`config.mk`:
```
export PLATFORM = ihp-sg13g2
export DESIGN_NAME = bus_arbiter
export DESIGN_NICKNAME = d
export VERILOG_FILES = /design/src/rtl/bus_pkg.sv /design/src/rtl/rr_pick.sv /design/src/rtl/bus_arbiter.sv
export SDC_FILE = /design/constraint.sdc
export NUM_CORES = 1
export LEC_CHECK = 0
export BUFFER_PORTS_ARGS = -buffer_cell sg13g2_buf_2
export CAP_MARGIN = 10
export CORE_AREA = 17 17 80 83
export DETAILED_ROUTE_END_ITERATION = 12
export DIE_AREA = 0 0 97 100
export PLACE_DENSITY = 0.69
export SYNTH_ARGS = -nofsm -noshare
export SYNTH_HDL_FRONTEND = slang
export SYNTH_SLANG_ARGS = --single-unit
```
`constraint.sdc`:
```
create_clock -name clk -period 1.2 [get_ports clk]
set_input_delay 0.12 -clock clk [delete_from_list [all_inputs] [get_ports clk]]
set_output_delay 0.12 -clock clk [all_outputs]
set_load 0.01 [all_outputs]
```
`src/rtl/bus_pkg.sv`:
```
`default_nettype none
// ============================================================================
// Module      : bus_pkg
// Description : Shared definitions for the data-bus arbiter: FSM state codes,
//               default sizing constants and width helper functions.
// Revision    : 1.0 - initial release
// ============================================================================
package bus_pkg;

  // Default sizing for a four-master system with an 8-cycle tenure limit
  localparam int DEF_N_REQ    = 4;
  localparam int DEF_MAX_HOLD = 8;

  // Arbiter FSM encoding
  localparam int STATE_W = 2;
  localparam logic [1:0] ST_IDLE  = 2'd0;
  localparam logic [1:0] ST_GRANT = 2'd1;
  localparam logic [1:0] ST_TURN  = 2'd2;

  // Owner index width; a single master still needs a one-bit ID field
  function automatic int id_width(input int n);
    return (n > 1) ? $clog2(n) : 1;
  endfunction

  // Hold counter width; counter only has to reach MAX_HOLD-1
  function automatic int cnt_width(input int max_hold);
    return (max_hold > 2) ? $clog2(max_hold) : 1;
  endfunction

endpackage : bus_pkg
`default_nettype wire

```
`src/rtl/rr_pick.sv`:
```
`default_nettype none
// ============================================================================
// Module      : rr_pick
// Description : Combinational round-robin picker. Searches req starting at
//               last_id+1 (wrapping modulo N_REQ) and returns the first set
//               bit as the winner.
// Revision    : 1.0 - initial release
// ============================================================================
module rr_pick
  import bus_pkg::*;
#(
  parameter int N_REQ = DEF_N_REQ,
  parameter int ID_W  = id_width(N_REQ)
) (
  input  logic [N_REQ-1:0] req,
  input  logic [ID_W-1:0]  last_id,
  output logic             found,
  output logic [ID_W-1:0]  win_id
);

  // Highest legal master index, used to wrap the search pointer
  localparam logic [ID_W-1:0] LAST_IDX = ID_W'(N_REQ - 1);

  logic [ID_W-1:0] w_idx;

  // Walk the masters in rotating order after last_id; first requester wins
  always_comb begin
    found  = 1'b0;
    win_id = '0;
    w_idx  = last_id;
    for (int i = 0; i < N_REQ; i++) begin
      w_idx = (w_idx == LAST_IDX) ? '0 : w_idx + ID_W'(1);
      if (!found && req[w_idx]) begin
        found  = 1'b1;
        win_id = w_idx;
      end
    end
  end

endmodule : rr_pick
`default_nettype wire

```
`src/rtl/bus_arbiter.sv`:
```
`default_nettype none
// ============================================================================
// Module      : bus_arbiter
// Description : Round-robin owner arbiter for the shared tri-state data bus.
//               Grants one master at a time, limits each tenure to MAX_HOLD
//               cycles and leaves the bus undriven for one cycle between
//               owners so no two tri-state drivers ever overlap.
// Revision    : 1.0 - initial release
// ============================================================================
module bus_arbiter
  import bus_pkg::*;
#(
  parameter int N_REQ    = DEF_N_REQ,
  parameter int MAX_HOLD = DEF_MAX_HOLD
) (
  input  logic                       clk,
  input  logic                       rst,
  input  logic [N_REQ-1:0]           req,
  input  logic [N_REQ-1:0]           done,
  output logic [N_REQ-1:0]           grant,
  output logic                       grant_valid,
  output logic [id_width(N_REQ)-1:0] grant_id,
  output logic                       timeout
);

  localparam int ID_W  = id_width(N_REQ);
  localparam int CNT_W = cnt_width(MAX_HOLD);

  // Counter value of the last cycle a master may keep the bus
  localparam logic [CNT_W-1:0] HOLD_LAST = CNT_W'(MAX_HOLD - 1);
  // Pointer value that makes master 0 the first winner after reset
  localparam logic [ID_W-1:0]  LAST_RST  = ID_W'(N_REQ - 1);

  logic [STATE_W-1:0] r_state;
  logic [N_REQ-1:0]   r_grant;
  logic               r_grant_valid;
  logic [ID_W-1:0]    r_grant_id;
  logic               r_timeout;
  logic [CNT_W-1:0]   r_cnt;
  logic [ID_W-1:0]    r_last_id;

  logic               w_found;
  logic [ID_W-1:0]    w_win_id;
  logic [N_REQ-1:0]   w_win_onehot;
  logic               w_own_done;
  logic               w_own_req;
  logic               w_at_limit;
  logic               w_release;

  // One picker serves both arbitration points: from idle and after a turn
  rr_pick #(
    .N_REQ (N_REQ),
    .ID_W  (ID_W)
  ) u_rr_pick (
    .req     (req),
    .last_id (r_last_id),
    .found   (w_found),
    .win_id  (w_win_id)
  );

  // Decode the winning index into the one-hot bus-enable pattern
  always_comb begin
    w_win_onehot           = '0;
    w_win_onehot[w_win_id] = 1'b1;
  end

  // Masking with the one-hot grant restricts done/req to the current owner
  assign w_own_done = |(done & r_grant);
  assign w_own_req  = |(req & r_grant);
  assign w_at_limit = (r_cnt == HOLD_LAST);
  assign w_release  = w_own_done | ~w_own_req | w_at_limit;

  // Arbiter FSM with grant, owner ID, hold counter and timeout registers
  always_ff @(posedge clk) begin
    if (rst) begin
      r_state       <= ST_IDLE;
      r_grant       <= '0;
      r_grant_valid <= 1'b0;
      r_grant_id    <= '0;
      r_timeout     <= 1'b0;
      r_cnt         <= '0;
      r_last_id     <= LAST_RST;
    end else begin
      r_timeout <= 1'b0;
      case (r_state)
        ST_IDLE, ST_TURN: begin
          r_cnt <= '0;
          if (w_found) begin
            r_state       <= ST_GRANT;
            r_grant       <= w_win_onehot;
            r_grant_valid <= 1'b1;
            r_grant_id    <= w_win_id;
          end else begin
            r_state       <= ST_IDLE;
            r_grant       <= '0;
            r_grant_valid <= 1'b0;
            r_grant_id    <= '0;
          end
        end
        ST_GRANT: begin
          if (w_release) begin
            r_state       <= ST_TURN;
            r_last_id     <= r_grant_id;
            r_grant       <= '0;
            r_grant_valid <= 1'b0;
            r_grant_id    <= '0;
            r_cnt         <= '0;
            // Only a limit-forced release counts as a timeout
            r_timeout     <= w_at_limit & ~w_own_done & w_own_req;
          end else begin
            r_cnt <= r_cnt + CNT_W'(1);
          end
        end
        default: begin
          r_state       <= ST_IDLE;
          r_grant       <= '0;
          r_grant_valid <= 1'b0;
          r_grant_id    <= '0;
          r_cnt         <= '0;
        end
      endcase
    end
  end

  assign grant       = r_grant;
  assign grant_valid = r_grant_valid;
  assign grant_id    = r_grant_id;
  assign timeout     = r_timeout;

endmodule : bus_arbiter
`default_nettype wire

```
`ihp-sg13g2_excerpts/config.mk`:
```
# Excerpt of ihp-sg13g2/config.mk
# A value set with ?= is a default, which the design's own settings replace.
export DONT_USE_CELLS += \
sg13g2_lgcp_1 \
sg13g2_sighold \
sg13g2_slgcp_1 \
sg13g2_dfrbp_2
export IO_PLACER_V ?= Metal2
export IO_PLACER_H ?= Metal3
export MIN_ROUTING_LAYER    ?= Metal2
export MAX_ROUTING_LAYER    ?= Metal5
```
`ihp-sg13g2_excerpts/tech.lef`:
```
# Excerpt of ihp-sg13g2/lef/sg13g2_tech.lef
LAYER Metal1
  TYPE ROUTING ;
  DIRECTION HORIZONTAL ;
  PITCH 0.42 ;
  WIDTH 0.16 ;
END Metal1
LAYER Metal2
  TYPE ROUTING ;
  DIRECTION VERTICAL ;
  PITCH 0.48 ;
  WIDTH 0.20 ;
END Metal2
LAYER Metal3
  TYPE ROUTING ;
  DIRECTION HORIZONTAL ;
  PITCH 0.42 ;
  WIDTH 0.20 ;
END Metal3
LAYER Metal4
  TYPE ROUTING ;
  DIRECTION VERTICAL ;
  PITCH 0.48 ;
  WIDTH 0.20 ;
END Metal4
LAYER Metal5
  TYPE ROUTING ;
  DIRECTION HORIZONTAL ;
  PITCH 0.42 ;
  WIDTH 0.20 ;
END Metal5
# Excerpt of ihp-sg13g2/lef/sg13g2_stdcell.lef
SITE CoreSite
  CLASS CORE ;
  SIZE 0.48 BY 3.78 ;
END CoreSite
```
`ihp-sg13g2_excerpts/setRC.tcl`:
```
# Excerpt of ihp-sg13g2/setRC.tcl
# Resistance in kohm and capacitance in pF, per um of wire. Final timing uses extracted values instead.
set_layer_rc -layer Metal2 -resistance 2.53519E-03 -capacitance 1.69121E-04
set_layer_rc -layer Metal3 -resistance 1.54329E-03 -capacitance 1.82832E-04
set_layer_rc -layer Metal4 -resistance 6.31424E-04 -capacitance 1.66454E-04
set_layer_rc -layer Metal5 -resistance 6.84051E-04 -capacitance 8.57431E-05
set_wire_rc -signal -resistance 2.07259E-03 -capacitance 1.73072E-04
set_wire_rc -clock -resistance 2.48603E-03 -capacitance 1.44812E-04
```
`ihp-sg13g2_excerpts/cells.lib`:
```
/* Excerpt of the cell library that the flow read, with its values unchanged. Cells: for some kinds
   of gate, the type with the most total area after synthesis (run 1). It also covers part of the
   worst setup path after synthesis (run 1). Delay tables are given for some arcs of that path. The
   other tables are samples, cut to their first index points. Other cells, attributes and tables are
   omitted. */
/* ihp-sg13g2/lib/sg13g2_stdcell_typ_1p20V_25C.lib */
library (sg13g2_stdcell_typ_1p20V_25C) {
  delay_model : table_lookup;
  capacitive_load_unit (1,pf);
  leakage_power_unit : "1pW";
  time_unit : "1ns";
  voltage_unit : "1V";
  nom_temperature : 25;
  nom_voltage : 1.2;
  operating_conditions (sg13g2_stdcell_typ_1p20V_25C) {
    process : 1;
    temperature : 25;
    voltage : 1.2;
  }
  lu_table_template (TIMING_DELAY_7x7ds1) {
    variable_1 : input_net_transition;
    variable_2 : total_output_net_capacitance;
  }
  power_lut_template (passive_POWER_7x1ds1) {
    variable_1 : input_transition_time;
  }
  cell (sg13g2_a21oi_1) {
    area : 9.072;
    cell_leakage_power : 114.477;
    pin (Y) {
      direction : "output";
      function : "!((A1*A2)+B1)";
    }
    pin (A1) {
      direction : "input";
      capacitance : 0.00301392;
    }
    pin (A2) {
      direction : "input";
      capacitance : 0.00304949;
    }
    pin (B1) {
      direction : "input";
      capacitance : 0.00287829;
    }
  }
  cell (sg13g2_dfrbpq_1) {
    area : 48.9888;
    cell_leakage_power : 510.516;
    pin (Q) {
      direction : "output";
      function : "IQ";
      timing () {
        related_pin : "CLK";
        timing_sense : non_unate;
        timing_type : rising_edge;
        cell_fall (TIMING_DELAY_7x7ds1) {
          index_1 ("0.0186, 0.0966, 0.174, 0.3294, 0.6408, 1.263, 2.5074");
          index_2 ("0.001, 0.0234, 0.039, 0.0648, 0.108, 0.18, 0.3");
          values ( \
            "0.154285, 0.209118, 0.243731, 0.300859, 0.396453, 0.555453, 0.820278", \
            "0.191894, 0.246853, 0.281603, 0.338701, 0.434144, 0.593605, 0.857955", \
            "0.217177, 0.272107, 0.306819, 0.363899, 0.459339, 0.618299, 0.883161", \
            "0.253708, 0.308658, 0.343414, 0.400468, 0.495945, 0.654813, 0.919667", \
            "0.304544, 0.359502, 0.394272, 0.451322, 0.546755, 0.705678, 0.97054", \
            "0.373717, 0.428682, 0.463415, 0.520528, 0.615938, 0.774976, 1.03977", \
            "0.460282, 0.51517, 0.549932, 0.607023, 0.702482, 0.861511, 1.12629" \
          );
        }
      }
    }
    pin (CLK) {
      direction : "input";
      capacitance : 0.00276968;
      internal_power () {
        rise_power (passive_POWER_7x1ds1) {
          index_1 ("0.0186, 0.0966, 0.174");
          values ( \
            "0.0110468, 0.0106605, 0.0106869" \
          );
        }
      }
    }
    pin (D) {
      direction : "input";
      capacitance : 0.00141962;
    }
    pin (RESET_B) {
      direction : "input";
      capacitance : 0.00508666;
    }
    ff (IQ,IQN) {
      clear : "RESET_B'";
      clocked_on : "CLK";
      next_state : "D";
    }
  }
  cell (sg13g2_nand3_1) {
    area : 9.072;
    pin (Y) {
      direction : "output";
      function : "!(A*B*C)";
      timing () {
        related_pin : "C";
        timing_sense : negative_unate;
        timing_type : combinational;
        cell_fall (TIMING_DELAY_7x7ds1) {
          index_1 ("0.0186, 0.0966, 0.174, 0.3294, 0.6408, 1.263, 2.5074");
          index_2 ("0.001, 0.0234, 0.039, 0.0648, 0.108, 0.18, 0.3");
          values ( \
            "0.0571511, 0.192513, 0.285443, 0.439264, 0.696317, 1.12471, 1.839", \
            "0.0828929, 0.223763, 0.317191, 0.471129, 0.728545, 1.15743, 1.87152", \
            "0.099889, 0.250183, 0.344842, 0.499122, 0.756678, 1.18554, 1.8998", \
            "0.123249, 0.295429, 0.395541, 0.55316, 0.811579, 1.24064, 1.95658", \
            "0.153729, 0.37037, 0.482429, 0.65214, 0.919915, 1.35218, 2.06685", \
            "0.191117, 0.4857, 0.621321, 0.817591, 1.11162, 1.56554, 2.29138", \
            "0.248953, 0.650458, 0.832689, 1.07665, 1.42319, 1.93123, 2.70611" \
          );
        }
      }
    }
    pin (A) {
      direction : "input";
      capacitance : 0.00287977;
    }
    pin (B) {
      direction : "input";
      capacitance : 0.00300949;
    }
    pin (C) {
      direction : "input";
      capacitance : 0.00297917;
    }
  }
  cell (sg13g2_nand4_1) {
    area : 10.8864;
    cell_leakage_power : 91.5718;
    pin (Y) {
      direction : "output";
      function : "!(A*B*C*D)";
    }
    pin (A) {
      direction : "input";
      capacitance : 0.00287103;
    }
    pin (B) {
      direction : "input";
      capacitance : 0.00301034;
    }
    pin (C) {
      direction : "input";
      capacitance : 0.00302907;
    }
    pin (D) {
      direction : "input";
      capacitance : 0.00299934;
    }
  }
  cell (sg13g2_nor2b_2) {
    area : 12.7008;
    pin (Y) {
      direction : "output";
      function : "!(A+!B_N)";
      timing () {
        related_pin : "B_N";
        timing_sense : positive_unate;
        timing_type : combinational;
        cell_rise (TIMING_DELAY_7x7ds1) {
          index_1 ("0.0186, 0.0966, 0.174, 0.3294, 0.6408, 1.263, 2.5074");
          index_2 ("0.001, 0.0468, 0.078, 0.1296, 0.216, 0.36, 0.6");
          values ( \
            "0.0785573, 0.213982, 0.30378, 0.452294, 0.700361, 1.11411, 1.80351", \
            "0.116584, 0.252127, 0.34221, 0.490906, 0.739416, 1.15316, 1.84362", \
            "0.14183, 0.278166, 0.368214, 0.51686, 0.765546, 1.17908, 1.86885", \
            "0.178896, 0.316831, 0.406917, 0.555457, 0.803968, 1.21797, 1.90772", \
            "0.230183, 0.372619, 0.462722, 0.611102, 0.859727, 1.27363, 1.96328", \
            "0.299348, 0.451771, 0.541562, 0.690273, 0.938432, 1.35275, 2.04218", \
            "0.39223, 0.563752, 0.653312, 0.801278, 1.05065, 1.46385, 2.15312" \
          );
        }
      }
    }
    pin (A) {
      direction : "input";
      capacitance : 0.00567165;
    }
    pin (B_N) {
      direction : "input";
      capacitance : 0.00268047;
    }
  }
  cell (sg13g2_nor3_1) {
    area : 9.072;
    cell_leakage_power : 95.0841;
    pin (Y) {
      direction : "output";
      function : "!(A+B+C)";
    }
    pin (A) {
      direction : "input";
      capacitance : 0.00301098;
    }
    pin (B) {
      direction : "input";
      capacitance : 0.00302226;
    }
    pin (C) {
      direction : "input";
      capacitance : 0.00289876;
    }
  }
  cell (sg13g2_o21ai_1) {
    area : 9.072;
    cell_leakage_power : 126.64;
    pin (Y) {
      direction : "output";
      function : "!((A1+A2)*B1)";
    }
    pin (A1) {
      direction : "input";
      capacitance : 0.00337155;
    }
    pin (A2) {
      direction : "input";
      capacitance : 0.0033406;
    }
    pin (B1) {
      direction : "input";
      capacitance : 0.00320963;
    }
  }
}
```
# Yosys cells after proc, flatten, opt, wreduce, memory -nomap -nowiden
# Index checks and enable logic that the tools add are counted.
[classes]
n_addsub = 5
multipliers = 0
div = 0
n_lt_le_gt_ge = 6
n_eq_ne = 8
n_shift = 0
mux = 34
bitwise = 10
reduce_logical = 14
[op_table]
columns = ["op", "count"]
rows = [
  ["two-way mux 2 bit", 11],
  ["less-than comparator 2 x 3 -> 1 bit (second input constant)", 5],
  ["two-way mux 1 bit", 12],
  ["equality test 2 bit (second input constant)", 5],
  ["adder 2 x 1 -> 2 bit (second input constant)", 4],
  ["bitwise AND 4 bit", 2],
  ["binary-select mux 1 bit (select 2 bit)", 4],
  ["two-way mux 4 bit", 2],
  ["case mux 2 bit (2 select lines)", 2],
  ["case mux 4 bit (2 select lines)", 1],
  ["OR reduction 4 bit", 2],
  ["OR reduction 3 bit", 2],
  ["logical AND 1 bit", 4],
  ["inverter 1 bit", 4],
  ["adder 3 x 1 -> 3 bit (second input constant)", 1],
  ["equality test 3 bit (second input constant)", 1],
  ["logical NOT 1 bit", 3],
  ["bitwise AND 1 bit", 2],
  ["demux 1 bit (select 2 bit)", 1],
  ["equality test 2 x 1 -> 1 bit (second input constant)", 1],
  [">= comparator 2 x 1 -> 1 bit (second input constant)", 1],
  ["logical NOT 2 bit", 1],
  ["!= test 2 bit (second input constant)", 1],
  ["OR 1 bit", 2],
  ["3 further kinds", 3],
]
[totals]
register_bits = 15
latchBits = 0
ramBits = 0
romBits = 0
input_bits = 10
out_inout_bits = 8
elab_cells = 84
memories = 0

# Depth between registers and ports, before layout
# Gate-level depths: netlist (run 1).
[logic_depth]
ltp_word = 20
depth_mapped = 5
ltp_nobuf = 4

# Cells and area by module
# Synthesis (run 1) repeated with hierarchy kept, for this count alone.
[hier_totals]
hier_cells = 86
hier_area_um2 = 1391.4
[modules_own_cells]
columns = ["mod", "instances", "cells_per_inst", "area_per_inst_um2", "seq_area_each_um2"]
rows = [
  ["bus_arbiter", 1, 71, 1242.7, 685.8],
  ["rr_pick", 1, 15, 148.7, 0.0],
]

# Least setup slack after synthesis (run 1)
# Ideal clock, no wire load.
[synth_path]
kind = "reg-to-reg"
startpoint = "register r_cnt[0]"
endpoint = "register r_cnt[1]"
setup_ns = 0.133
t_arrival_ns = 0.736
required_time_ns = 1.067
setup_slack_ns = 0.332
path_stages_with_launch = 5
path_buffers = 0
synth_period_minus_slack_ns = 0.868
path_cell_list = "dfrbpq_1 -> nand3_1 -> nor2b_2 -> nand3_1 -> nor3_1"
[synth_via]
elab_chain_cells = 3
elab_cells_between_ends = 4
classes_between = "1 x add/sub; 1 x eq/ne; 1 x bitwise; 1 x reduce/logical"
[synth_rtl]
columns = ["item", "line_no", "text"]
rows = [
  ["from (decl)", "bus_arbiter.sv:39", "logic [CNT_W-1:0] r_cnt;"],
  ["from (signal assigned)", "bus_arbiter.sv:111", "r_cnt <= r_cnt + CNT_W'(1);"],
  ["equality test 3 bit", "bus_arbiter.sv:70", "assign w_at_limit = (r_cnt == HOLD_LAST);"],
  ["OR 1 bit", "bus_arbiter.sv:71", "assign w_release = w_own_done | ~w_own_req | w_at_limit;"],
  ["OR reduction 3 bit (no source line)", "--", ""],
]
# Parallel ways exist; a longest one is shown, timed or not.
# A chain may end at the register's enable or synchronous reset.

# Worst setup path in the final report (run 1)
[layout_path]
startpoint = "register r_state[0]"
endpoint = "register r_grant_id[1], in the netlist grant_id[1]"
[layout_via]
elab_chain_cells = 3
elab_cells_between_ends = 6
classes_between = "3 x eq/ne; 1 x mux; 2 x reduce/logical"
[layout_rtl]
columns = ["item", "line_no", "text"]
rows = [
  ["from (decl)", "bus_arbiter.sv:34", "logic [STATE_W-1:0] r_state;"],
  ["from (signal assigned)", "bus_arbiter.sv:76", "r_state <= ST_IDLE;"],
  ["from (signal assigned)", "bus_arbiter.sv:89", "r_state <= ST_GRANT;"],
  ["from (signal assigned)", "bus_arbiter.sv:94", "r_state <= ST_IDLE;"],
  ["equality test 2 bit or logical NOT 2 bit (tied branches)", "bus_arbiter.sv:85", "case (r_state)"],
  ["OR reduction 2 bit", "bus_arbiter.sv:85", ""],
  ["case mux 2 bit (2 select lines)", "bus_arbiter.sv:85", ""],
  ["to (signal assigned)", "bus_arbiter.sv:92", "r_grant_id <= w_win_id;"],
  ["to (decl)", "bus_arbiter.sv:37", "logic [ID_W-1:0] r_grant_id;"],
]
# Parallel ways exist; a longest one is shown, timed or not.

# The excerpt's cells in the synthesized netlist (run 1)
[synth_cells_by_type]
columns = ["cell_type", "count", "total_area_um2"]
rows = [
  ["dfrbpq_1", 14, 685.8],
  ["o21ai_1", 13, 117.9],
  ["nor3_1", 7, 63.5],
  ["a21oi_1", 6, 54.4],
  ["nand4_1", 5, 54.4],
  ["nand3_1", 2, 18.1],
  ["nor2b_2", 1, 12.7],
  ["types not in the excerpt (20)", 49, 480.6],
  ["total", 97, 1487.6],
]

# Worst setup path after synthesis (run 1), arc by arc
# Ideal clock, no wire load.
[synth_path_start]
kind = "reg-to-reg"
launch_clk_at_ns = 0.0000
[synth_arcs]
columns = ["cell_type", "pins", "edge_in_out", "in_slew_ns", "output_load_pF", "cell_delay_ns", "t_out_ns"]
rows = [
  ["dfrbpq_1", "CLK to Q", "rise to fall", 0.0000, 0.0140, 0.1772, 0.1772],
  ["nand3_1", "B to Y", "fall to rise", 0.0518, 0.0202, 0.1016, 0.2788],
  ["nor2b_2", "B_N to Y", "rise to rise", 0.1022, 0.0188, 0.1711, 0.4499],
  ["nand3_1", "C to Y", "rise to fall", 0.1041, 0.0152, 0.1744, 0.6243],
  ["nor3_1", "B to Y", "fall to rise", 0.1494, 0.0014, 0.1112, 0.7355],
]
[synth_path_end]
t_arrival_ns = 0.7355
required_time_ns = 1.0670
setup_slack_ns = 0.3315

==> results of run 1 <==
[layout make-up]
cell class              instances  area, um2
flip-flops and latches         14      685.8
inverters                       3      16.33
tie cells                      14      101.6
clock buffers                   3      27.22
multi-input cells              75      749.3
fillers                       235       2003
repair buffers                 22      190.5
[path summary, 6_finish.rpt]
check | slack [ns] | to | cells past startpoint | start
worst max-delay path | 0.12 | grant_id[1] | 4 | r_state[0]
worst min-delay path | 0.22 | grant[0] | 4 | rst
worst max register to register | 0.12 | grant_id[1] | 4 | r_state[0]
worst min register to register | 0.30 | r_cnt[2] | 2 | r_cnt[2]
[metal layers]
| layer | track usage, % | wire (um) |
|---|---|---|
| Metal3 | 5.811 | 1179 |
| Metal2 | 13.11 | 1700 |
| Metal4 | 0 | 60 |
| Metal5 | 0 | 0 |
[power by group through the flow]
| stage | registers (W) | logic, W | clock network, W |
|---|---|---|---|
| 2_1_floorplan | 0.000699 | 0.000117 | 0 |
| 3_3_place_gp | 0.000703 | 0.000172 | 0 |
| 3_5_place_dp | 0.000703 | 0.000179 | 0 |
| 4_1_cts | 0.000689 | 0.000180 | 0.000148 |
| 5_1_grt | 0.000692 | 0.000201 | 0.000165 |
| 6_report | 0.000689 | 0.000182 | 0.000138 |
[worst register-to-register path, delay by kind of cell, from the launching register on]
family / cells / stage delay [ns]
AND/OR/NAND/NOR: 3 / 0.52
flip-flops: 1 / 0.28
AO/OA/AOI/OAI: 1 / 0.16
[flip-flops by register name, indices dropped and copies added (netlist names)]
signal / cells
grant: 4
grant_id: 2
r_cnt: 3
timeout: 1
r_last_id: 2
r_state: 2
[Yosys cell counts, types with 3 or more instances]
| master | instances | share of area, % |
|---|---|---|
| nand2_1 | 4 | 2.0 |
| nand4_1 | 5 | 3.7 |
| o21ai_1 | 13 | 7.9 |
| a22oi_1 | 5 | 3.6 |
| nor2b_1 | 6 | 3.7 |
| nor2_1 | 3 | 1.5 |
| and2_1 | 3 | 1.8 |
| inv_1 | 3 | 1.1 |
| a21oi_1 | 6 | 3.7 |
| dfrbpq_1 | 14 | 46 |
| buf_1 | 4 | 2.0 |
| or2_1 | 3 | 1.8 |
| nand2b_1 | 4 | 2.4 |
| nor3_1 | 7 | 4.3 |
[metrics by stage]
stage          util [%]  hold slack [ns]  power [W]  area [um2]  setup WS, ns
3_3_place_gp      46.20           0.2768  0.0008753        1744        0.1977
3_5_place_dp      46.20           0.2788  0.0008820        1744        0.1502
4_1_cts           46.92           0.2190   0.001016        1771        0.1224
2_1_floorplan         -           0.2645  0.0008159        1582        0.3315
5_1_grt           46.92           0.2208   0.001058        1771     0.0005904
6_report          46.92           0.2214   0.001009        1771        0.1217
[cells by family after synthesis]
logic type | share of synthesized area (%)
xor+xnor | 0.9757
other cells | 0.4879
compound gates | 17.06
buf+inv | 3.049
mux | 1.220
simple gates | 31.10
flops | 46.10
==> summary.txt, run 1 <==
SETUP PATH
--------------------------------------------------------------------------------------
Type of element launching the critical path .............................     register
WP data arrival .........................................................      1.12 ns
Sequence of cells on the critical path .................................. nand2b_2, nor2b_2, nand3_1, o21ai_1
Start-to-end type of the worst setup path ............................... register to register
Max FO, Critical Path ...................................................            7
Worst path top cell family by delay ..................................... simple AND/OR/NAND/NOR gates
Req. time, crit path ....................................................      1.24 ns
Crit end category .......................................................     register
Slowest stage delay, CP .................................................      0.28 ns
Crit path buf inv count .................................................            0
Cell type of the slowest stage on the worst timing path .................     dfrbpq_1

ROUTE
--------------------------------------------------------------------------------------
DR vias/cell ............................................................        5.840
First-pass iteration count of the detailed router .......................            4
DR DRC count ............................................................            0
Routed wire per std cell ................................................     22.44 um
Via count of the routed design ..........................................          765
Total detailed-routing wirelength .......................................     2.940 mm
Number of routed nets with antenna violations ...........................            0
Violation count after the first detailed-route iteration ................           68

SYNTH
--------------------------------------------------------------------------------------
Most common flop cell mapped by yosys ...................................     dfrbpq_1
Number of distinct standard cells referenced by the synthesized netlist .           27
Synthesized instance count ..............................................           97
Seq/Total Area, Yosys ...................................................       46.10%
Synthesis-stage register bit count ......................................           14
Yosys warning count .....................................................            1
Average footprint of a synthesized cell .................................    15.34 um2
Netlist Area Pre-Place .................................................. 0.001488 mm2

DIE
--------------------------------------------------------------------------------------
Full die area ........................................................... 0.009700 mm2
Floorplan Core Area ..................................................... 0.003774 mm2
Die span in x ...........................................................        97 um
Well tap count ..........................................................            0
Chip Height .............................................................       100 um
Ports placed on the boundary ............................................           18
FP Rows .................................................................           16
Initial core utilization ................................................       39.42%

TIMING
--------------------------------------------------------------------------------------
Slew of the pin with the lowest slew margin .............................    0.2921 ns
Worst-case headroom to the max-slew limit ...............................       88.35%
Final setup vio count ...................................................            0
Largest clock skew in the final design ..................................  0.001817 ns
Number of max-fanout violations in the final report .....................            0
Upper clock frequency limit .............................................    927.4 MHz
Setup repair after global routing missed its margin .....................        false
Final number of max-transition violations ...............................            0
Part of the cycle the worst path needs ..................................       89.86%
Total negative slack ....................................................         0 ns
Fin. Hold Viols .........................................................            0
Time the worst path needs with I/O delays and setup .....................     1.078 ns

CLOCK TREE
--------------------------------------------------------------------------------------
CTS tree ................................................................        built
Clock root buffer .......................................................        buf_2
TritonCTS buffer count ..................................................            3
Setup Fix Bufs, Post-CTS ................................................            0
Htree depth .............................................................            1
Clock-pin slew of the registers on the worst-case setup and hold paths ..      0.07 ns
Clock Path Buffers ......................................................            2
Number of hold buffers added after cts ..................................            0
Clock latency on the worst-skew pair ....................................      0.17 ns
CTS sink cnt ............................................................           14
Post_cts resized ........................................................            0

POWER AND IR DROP
--------------------------------------------------------------------------------------
Power share of the sequential group .....................................        68.3%
Switching part of the total .............................................       21.49%
P_int ...................................................................  0.0007919 W
Clock network power share ...............................................        13.7%
Peak VDD IR .............................................................      4585 uV
Proportion of power drawn by combinational gates ........................        18.0%
Net switching power figure ..............................................  0.0002168 W
Total power density per cell area ....................................... 569.7 mW/mm2
Leakage .................................................................     130.7 nW

GLOBAL ROUTE
--------------------------------------------------------------------------------------
Maximum number of pins on one net before global-route repair ............            9
GRT Resource Usage Total ................................................       4.446%
Antenna violations before repair ........................................            0
Vias in the first global route ..........................................          756
First-pass GRT wire length ..............................................     4.622 mm
Total congestion overflow after global routing ..........................            0

RUN
--------------------------------------------------------------------------------------
Max capacitance violation total .........................................            0

FINISH
--------------------------------------------------------------------------------------
Leading cell type in the layout, fill and taps excluded .................        buf_2
Final Instance Count excl. Fillers ......................................          131
Fin nets ................................................................          143
Antenna diode instance count ............................................            0
Commonest cells after routing, fill and taps aside ...................... buf_2, dfrbpq_1, tiehi
Share of layout cells above drive strength 1 ............................       16.79%
Area growth from synthesis to layout ....................................       19.02%

PLACED DESIGN
--------------------------------------------------------------------------------------
Buffers added on ports ..................................................           17
Final HPWL from detailed placement ......................................     2.355 mm
Count of placed standard cells including taps ...........................          128
Final weighted congestion in routability-driven placement ...............       0.4713

STATUS
--------------------------------------------------------------------------------------
Run status .............................................................. finished, final reports clean

WORST HOLD PATH
--------------------------------------------------------------------------------------
Worst hold path class ................................................... input port to register

No activity file was read; power rests on OpenSTA's default activity.
==> run 2: changes to the inputs <==
Settings changed: CTS_BUF_LIST set to sg13g2_buf_16, CTS_CLUSTER_SIZE set to 5.
==> summary.txt, run 2 (same netlist as run 1, synthesis figures left out) <==
ROUTE
-------------------------------------------------------------------------------------
Detail Route Metal4 WL .................................................       121 um
Violation count after the first detailed-route iteration ...............           69
Via count of the routed design .........................................          780
Metal2 routed wirelength after detailed routing ........................     1.645 mm
DR vias/cell ...........................................................        5.954
Metal3 routed WL .......................................................     1.191 mm
First-pass iteration count of the detailed router ......................            5
Routed wire per std cell ...............................................     22.59 um
DR DRC count ...........................................................            0
Total detailed-routing wirelength ......................................     2.959 mm
Number of routed nets with antenna violations ..........................            0

CLOCK TREE
-------------------------------------------------------------------------------------
Clock latency on the worst-skew pair ...................................      0.12 ns
Clock-pin slew of the registers on the worst-case setup and hold paths .      0.02 ns
Setup Fix Bufs, Post-CTS ...............................................            0
CTS sink cnt ...........................................................           14
Clock root buffer ......................................................       buf_16
TritonCTS buffer count .................................................            3
Post_cts resized .......................................................            0
Number of hold buffers added after cts .................................            0
CTS tree ...............................................................        built
Clock Path Buffers .....................................................            2
Htree depth ............................................................            1

TIMING
-------------------------------------------------------------------------------------
Total negative slack ...................................................         0 ns
Fin. Hold Viols ........................................................            0
Setup repair after global routing missed its margin ....................        false
Upper clock frequency limit ............................................    939.1 MHz
Worst-case headroom to the max-slew limit ..............................       89.22%
Part of the cycle the worst path needs .................................       88.73%
Final number of max-transition violations ..............................            0
Slew of the pin with the lowest slew margin ............................    0.2703 ns
Final setup vio count ..................................................            0
Time the worst path needs with I/O delays and setup ....................     1.065 ns
Largest clock skew in the final design ................................. 0.0004991 ns
Hold slack .............................................................    0.2860 ns
Final worst slack ......................................................    0.1352 ns
Number of max-fanout violations in the final report ....................            0

WORST HOLD PATH
-------------------------------------------------------------------------------------
Worst hold path class .................................................. input port to register
Critical hold path startpoint ..........................................          rst

DIE
-------------------------------------------------------------------------------------
Initial core utilization ...............................................       39.42%
Chip Height ............................................................       100 um
Floorplan Core Area .................................................... 0.003774 mm2
Ports placed on the boundary ...........................................           18
FP Rows ................................................................           16
Full die area .......................................................... 0.009700 mm2
Die span in x ..........................................................        97 um
Well tap count .........................................................            0

RUN
-------------------------------------------------------------------------------------
Max capacitance violation total ........................................            0

POWER AND IR DROP
-------------------------------------------------------------------------------------
Leakage ................................................................     126.8 nW
Total power density per cell area ...................................... 726.1 mW/mm2
Peak VDD IR ............................................................      5742 uV

SETUP PATH
-------------------------------------------------------------------------------------
Type of element launching the critical path ............................     register
Max FO, Critical Path ..................................................            7
Crit end category ......................................................     register
Start-to-end type of the worst setup path .............................. register to register
Launching point of the worst reg2reg path ..............................     r_cnt[0]
Req. time, crit path ...................................................      1.18 ns
Start point of the critical path .......................................     r_cnt[0]
WP data arrival ........................................................      1.04 ns

FINISH
-------------------------------------------------------------------------------------
Antenna diode instance count ...........................................            0
Commonest cells after routing, fill and taps aside ..................... buf_2, dfrbpq_1, tiehi
Final Instance Count excl. Fillers .....................................          131
Share of layout cells above drive strength 1 ...........................       16.79%
Fin nets ...............................................................          143
Leading cell type in the layout, fill and taps excluded ................        buf_2
Max FFs per register ...................................................            4
Area growth from synthesis to layout ...................................       26.34%

PLACED DESIGN
-------------------------------------------------------------------------------------
Final weighted congestion in routability-driven placement ..............       0.4713
Post-placement setup slack .............................................    0.1502 ns
Buffers added on ports .................................................           17
Final HPWL from detailed placement .....................................     2.355 mm
Count of placed standard cells including taps ..........................          128

GLOBAL ROUTE
-------------------------------------------------------------------------------------
First-pass GRT wire length .............................................     4.730 mm
Vias in the first global route .........................................          761
GRT Resource Usage Total ...............................................       4.569%
Maximum number of pins on one net before global-route repair ...........            9
Total congestion overflow after global routing .........................            0
Antenna violations before repair .......................................            0

STATUS
-------------------------------------------------------------------------------------
Run status ............................................................. finished, final reports clean

run 2: cell types whose count changed in the layout (fill, tap and decap cells not counted):
cell,change
buf_16,+3
buf_2,-3
run 2: final cells by class:
class / instances / area (um2)
clock buffers: 3 / 136.1
fillers: 229 / 1894
inverters: 3 / 16.33
multi-input cells: 75 / 749.3
flip-flops and latches: 14 / 685.8
tie cells: 14 / 101.6
repair buffers: 22 / 190.5
run 2: critical path, cell delays in order (launching register included):
cell and delay [ns]:
dfrbpq_1 0.20, nand3_1 0.13, nor2b_2 0.21, nand3_1 0.23, o21ai_1 0.16
run 2: through the flow:
| step | area [um2] | total power [W] | util (%) |
|---|---|---|---|
| 2_1_floorplan | 1582 | 0.0008159 | - |
| 3_3_place_gp | 1744 | 0.0008753 | 46.20 |
| 3_5_place_dp | 1744 | 0.0008820 | 46.20 |
| 4_1_cts | 1880 | 0.001377 | 49.81 |
| 5_1_grt | 1880 | 0.001422 | 49.81 |
| 6_report | 1880 | 0.001365 | 49.81 |
run 2: final timing paths:
kind              cells after the start  slack [ns]     endpoint
setup / recovery                      4        0.14  grant_id[1]
hold / removal                        3        0.29   r_state[1]
setup reg to reg                      4        0.14  grant_id[1]
hold reg to reg                       2        0.29     r_cnt[2]
run 2: power breakdown:
part           switching [W]  total (W)  internal, W
clock network       0.000122   0.000486     0.000364
logic               0.000105   0.000181    0.0000760
registers          0.0000232   0.000698     0.000674
total               0.000251    0.00136      0.00111
run 2: per-layer routing:
| metal | vias up | part of all wire [%] | GRT usage (%) |
|---|---|---|---|
| Metal5 | - | 0 | 0 |
| Metal1 | 419 | - | - |
| Metal3 | 23 | 40 | 6.039 |
| Metal2 | 338 | 56 | 13.37 |
| Metal4 | 0 | 4.1 | 0 |
==> run 3: changes to the inputs <==
Settings changed: PLACE_DENSITY 0.69 to unset.
==> summary.txt, run 3 (same netlist as run 1, synthesis figures left out) <==
STATUS
-------------------------------------------------------------------------------------
Run status ............................................................. finished, final reports clean

DIE
-------------------------------------------------------------------------------------
FP Rows ................................................................           16
Full die area .......................................................... 0.009700 mm2
Floorplan Core Area .................................................... 0.003774 mm2
Die span in x ..........................................................        97 um
Well tap count .........................................................            0
Ports placed on the boundary ...........................................           18
Initial core utilization ...............................................       39.42%
Chip Height ............................................................       100 um

RUN
-------------------------------------------------------------------------------------
Max capacitance violation total ........................................            0

TIMING
-------------------------------------------------------------------------------------
Number of max-fanout violations in the final report ....................            0
Setup repair after global routing missed its margin ....................        false
Time the worst path needs with I/O delays and setup ....................     1.028 ns
Final setup vio count ..................................................            0
Worst-case headroom to the max-slew limit ..............................       89.62%
Part of the cycle the worst path needs .................................       85.71%
Slew of the pin with the lowest slew margin ............................    0.2603 ns
Fin. Hold Viols ........................................................            0
Final number of max-transition violations ..............................            0
Total negative slack ...................................................         0 ns
Largest clock skew in the final design ................................. 0.0007892 ns
Upper clock frequency limit ............................................    972.3 MHz

CLOCK TREE
-------------------------------------------------------------------------------------
Htree depth ............................................................            1
Clock Path Buffers .....................................................            2
CTS sink cnt ...........................................................           14
Clock latency on the worst-skew pair ...................................      0.12 ns
Clock root buffer ......................................................       buf_16
Number of hold buffers added after cts .................................            0
Setup Fix Bufs, Post-CTS ...............................................            0
Clock-pin slew of the registers on the worst-case setup and hold paths .      0.02 ns
Post_cts resized .......................................................            0
CTS tree ...............................................................        built
TritonCTS buffer count .................................................            3

SETUP PATH
-------------------------------------------------------------------------------------
Logic depth of the worst setup path including buffers ..................            4
Start-to-end type of the worst setup path .............................. register to register
Worst path top cell family by delay .................................... simple AND/OR/NAND/NOR gates
Count of cells along the worst register-to-register path ...............            4
R2r endpoint ...........................................................  grant_id[1]
Sequence of cells on the critical path ................................. nand2b_2, nor2b_2, nand3_1, o21ai_1
Crit path buf inv count ................................................            0
WP data arrival ........................................................      1.02 ns
Launching point of the worst reg2reg path ..............................   r_state[0]
Req. time, crit path ...................................................      1.19 ns
Max FO, Critical Path ..................................................            7
Type of element launching the critical path ............................     register
Register-to-register setup slack .......................................      0.17 ns
Worst setup path end ...................................................  grant_id[1]
Cell type of the slowest stage on the worst timing path ................     dfrbpq_1
Slowest stage delay, CP ................................................      0.25 ns
Crit end category ......................................................     register
Start point of the critical path .......................................   r_state[0]

ROUTE
-------------------------------------------------------------------------------------
DR DRC count ...........................................................            0
DR vias/cell ...........................................................        5.870
Total detailed-routing wirelength ......................................     2.850 mm
First-pass iteration count of the detailed router ......................            4
Number of routed nets with antenna violations ..........................            0
Violation count after the first detailed-route iteration ...............           68
Via count of the routed design .........................................          769
Routed wire per std cell ...............................................     21.76 um

GLOBAL ROUTE
-------------------------------------------------------------------------------------
GRT Resource Usage Total ...............................................       4.636%
First-pass GRT wire length .............................................     4.831 mm
Maximum number of pins on one net before global-route repair ...........            9
Global routing usage on Metal4 .........................................           0%
Metal2 usage ...........................................................       12.89%
Global routing Metal3 resource utilization .............................       6.608%
Global route hottest layer .............................................       Metal2
Total congestion overflow after global routing .........................            0
Antenna violations before repair .......................................            0
Vias in the first global route .........................................          815

FINISH
-------------------------------------------------------------------------------------
Commonest cells after routing, fill and taps aside ..................... buf_2, dfrbpq_1, tiehi
Final Cell Area ........................................................ 0.001880 mm2
Area growth from synthesis to layout ...................................       26.34%
Final Instance Count excl. Fillers .....................................          131
Share of layout cells above drive strength 1 ...........................       16.79%
Antenna diode instance count ...........................................            0
Leading cell type in the layout, fill and taps excluded ................        buf_2
Fin nets ...............................................................          143
Max FFs per register ...................................................            4

WORST HOLD PATH
-------------------------------------------------------------------------------------
Number of instances on the worst hold path .............................            3
Worst hold path class .................................................. input port to register

POWER AND IR DROP
-------------------------------------------------------------------------------------
Total power density per cell area ...................................... 726.6 mW/mm2
Peak VDD IR ............................................................      5974 uV
Leakage ................................................................     129.2 nW

PLACED DESIGN
-------------------------------------------------------------------------------------
Placed standard-cell area .............................................. 0.001744 mm2
Final HPWL from detailed placement .....................................     2.206 mm
Buffers added on ports .................................................           17
Count of placed standard cells including taps ..........................          128
Final weighted congestion in routability-driven placement ..............       0.4721

-- run 3: metrics by stage --
step | worst slack, ns | total power, W | hold slack, ns | util (%)
2_1_floorplan | 0.3315 | 0.0008159 | 0.2645 | -
3_3_place_gp | 0.2040 | 0.0008753 | 0.2758 | 46.20
3_5_place_dp | 0.1897 | 0.0008804 | 0.2795 | 46.20
4_1_cts | 0.1736 | 0.001370 | 0.2367 | 49.81
5_1_grt | 0.05515 | 0.001419 | 0.2693 | 49.81
6_report | 0.1715 | 0.001366 | 0.2387 | 49.81
-- run 3: how the worst min path moves through the flow --
| stage | endpoint | slack, ns | from |
|---|---|---|---|
| floorplan | r_cnt[2] | 0.26 | r_cnt[2] |
| global placement | r_cnt[2] | 0.28 | r_cnt[2] |
| detailed placement | r_cnt[2] | 0.28 | r_cnt[2] |
| CTS | grant_id[0] | 0.24 | rst |
| global route | grant_id[0] | 0.27 | rst |
| finish | grant_id[0] | 0.24 | rst |
-- run 3: layout make-up --
type                       instances  area (um2)
tie                               14       101.6
fill                             219        1894
inverter                           3       16.33
clock buffer                       3       136.1
sequential                        14       685.8
timing repair buffer              22       190.5
multi-input combinational         75       749.3
-- run 3: power breakdown --
group	internal, W	switching, W
clock	0.000364	0.000123
combinational	0.0000759	0.000104
sequential	0.000674	0.0000247
-- run 3: routing by layer --
| layer | wire, um | part of all wire (%) |
|---|---|---|
| Metal5 | 0 | 0 |
| Metal4 | 57 | 2.0 |
| Metal3 | 1175 | 41 |
| Metal2 | 1617 | 57 |
-- run 3: tightest hold or removal path: stages --
cell     delay (ns)
buf_2          0.08
or2_1          0.08
o21ai_1        0.05
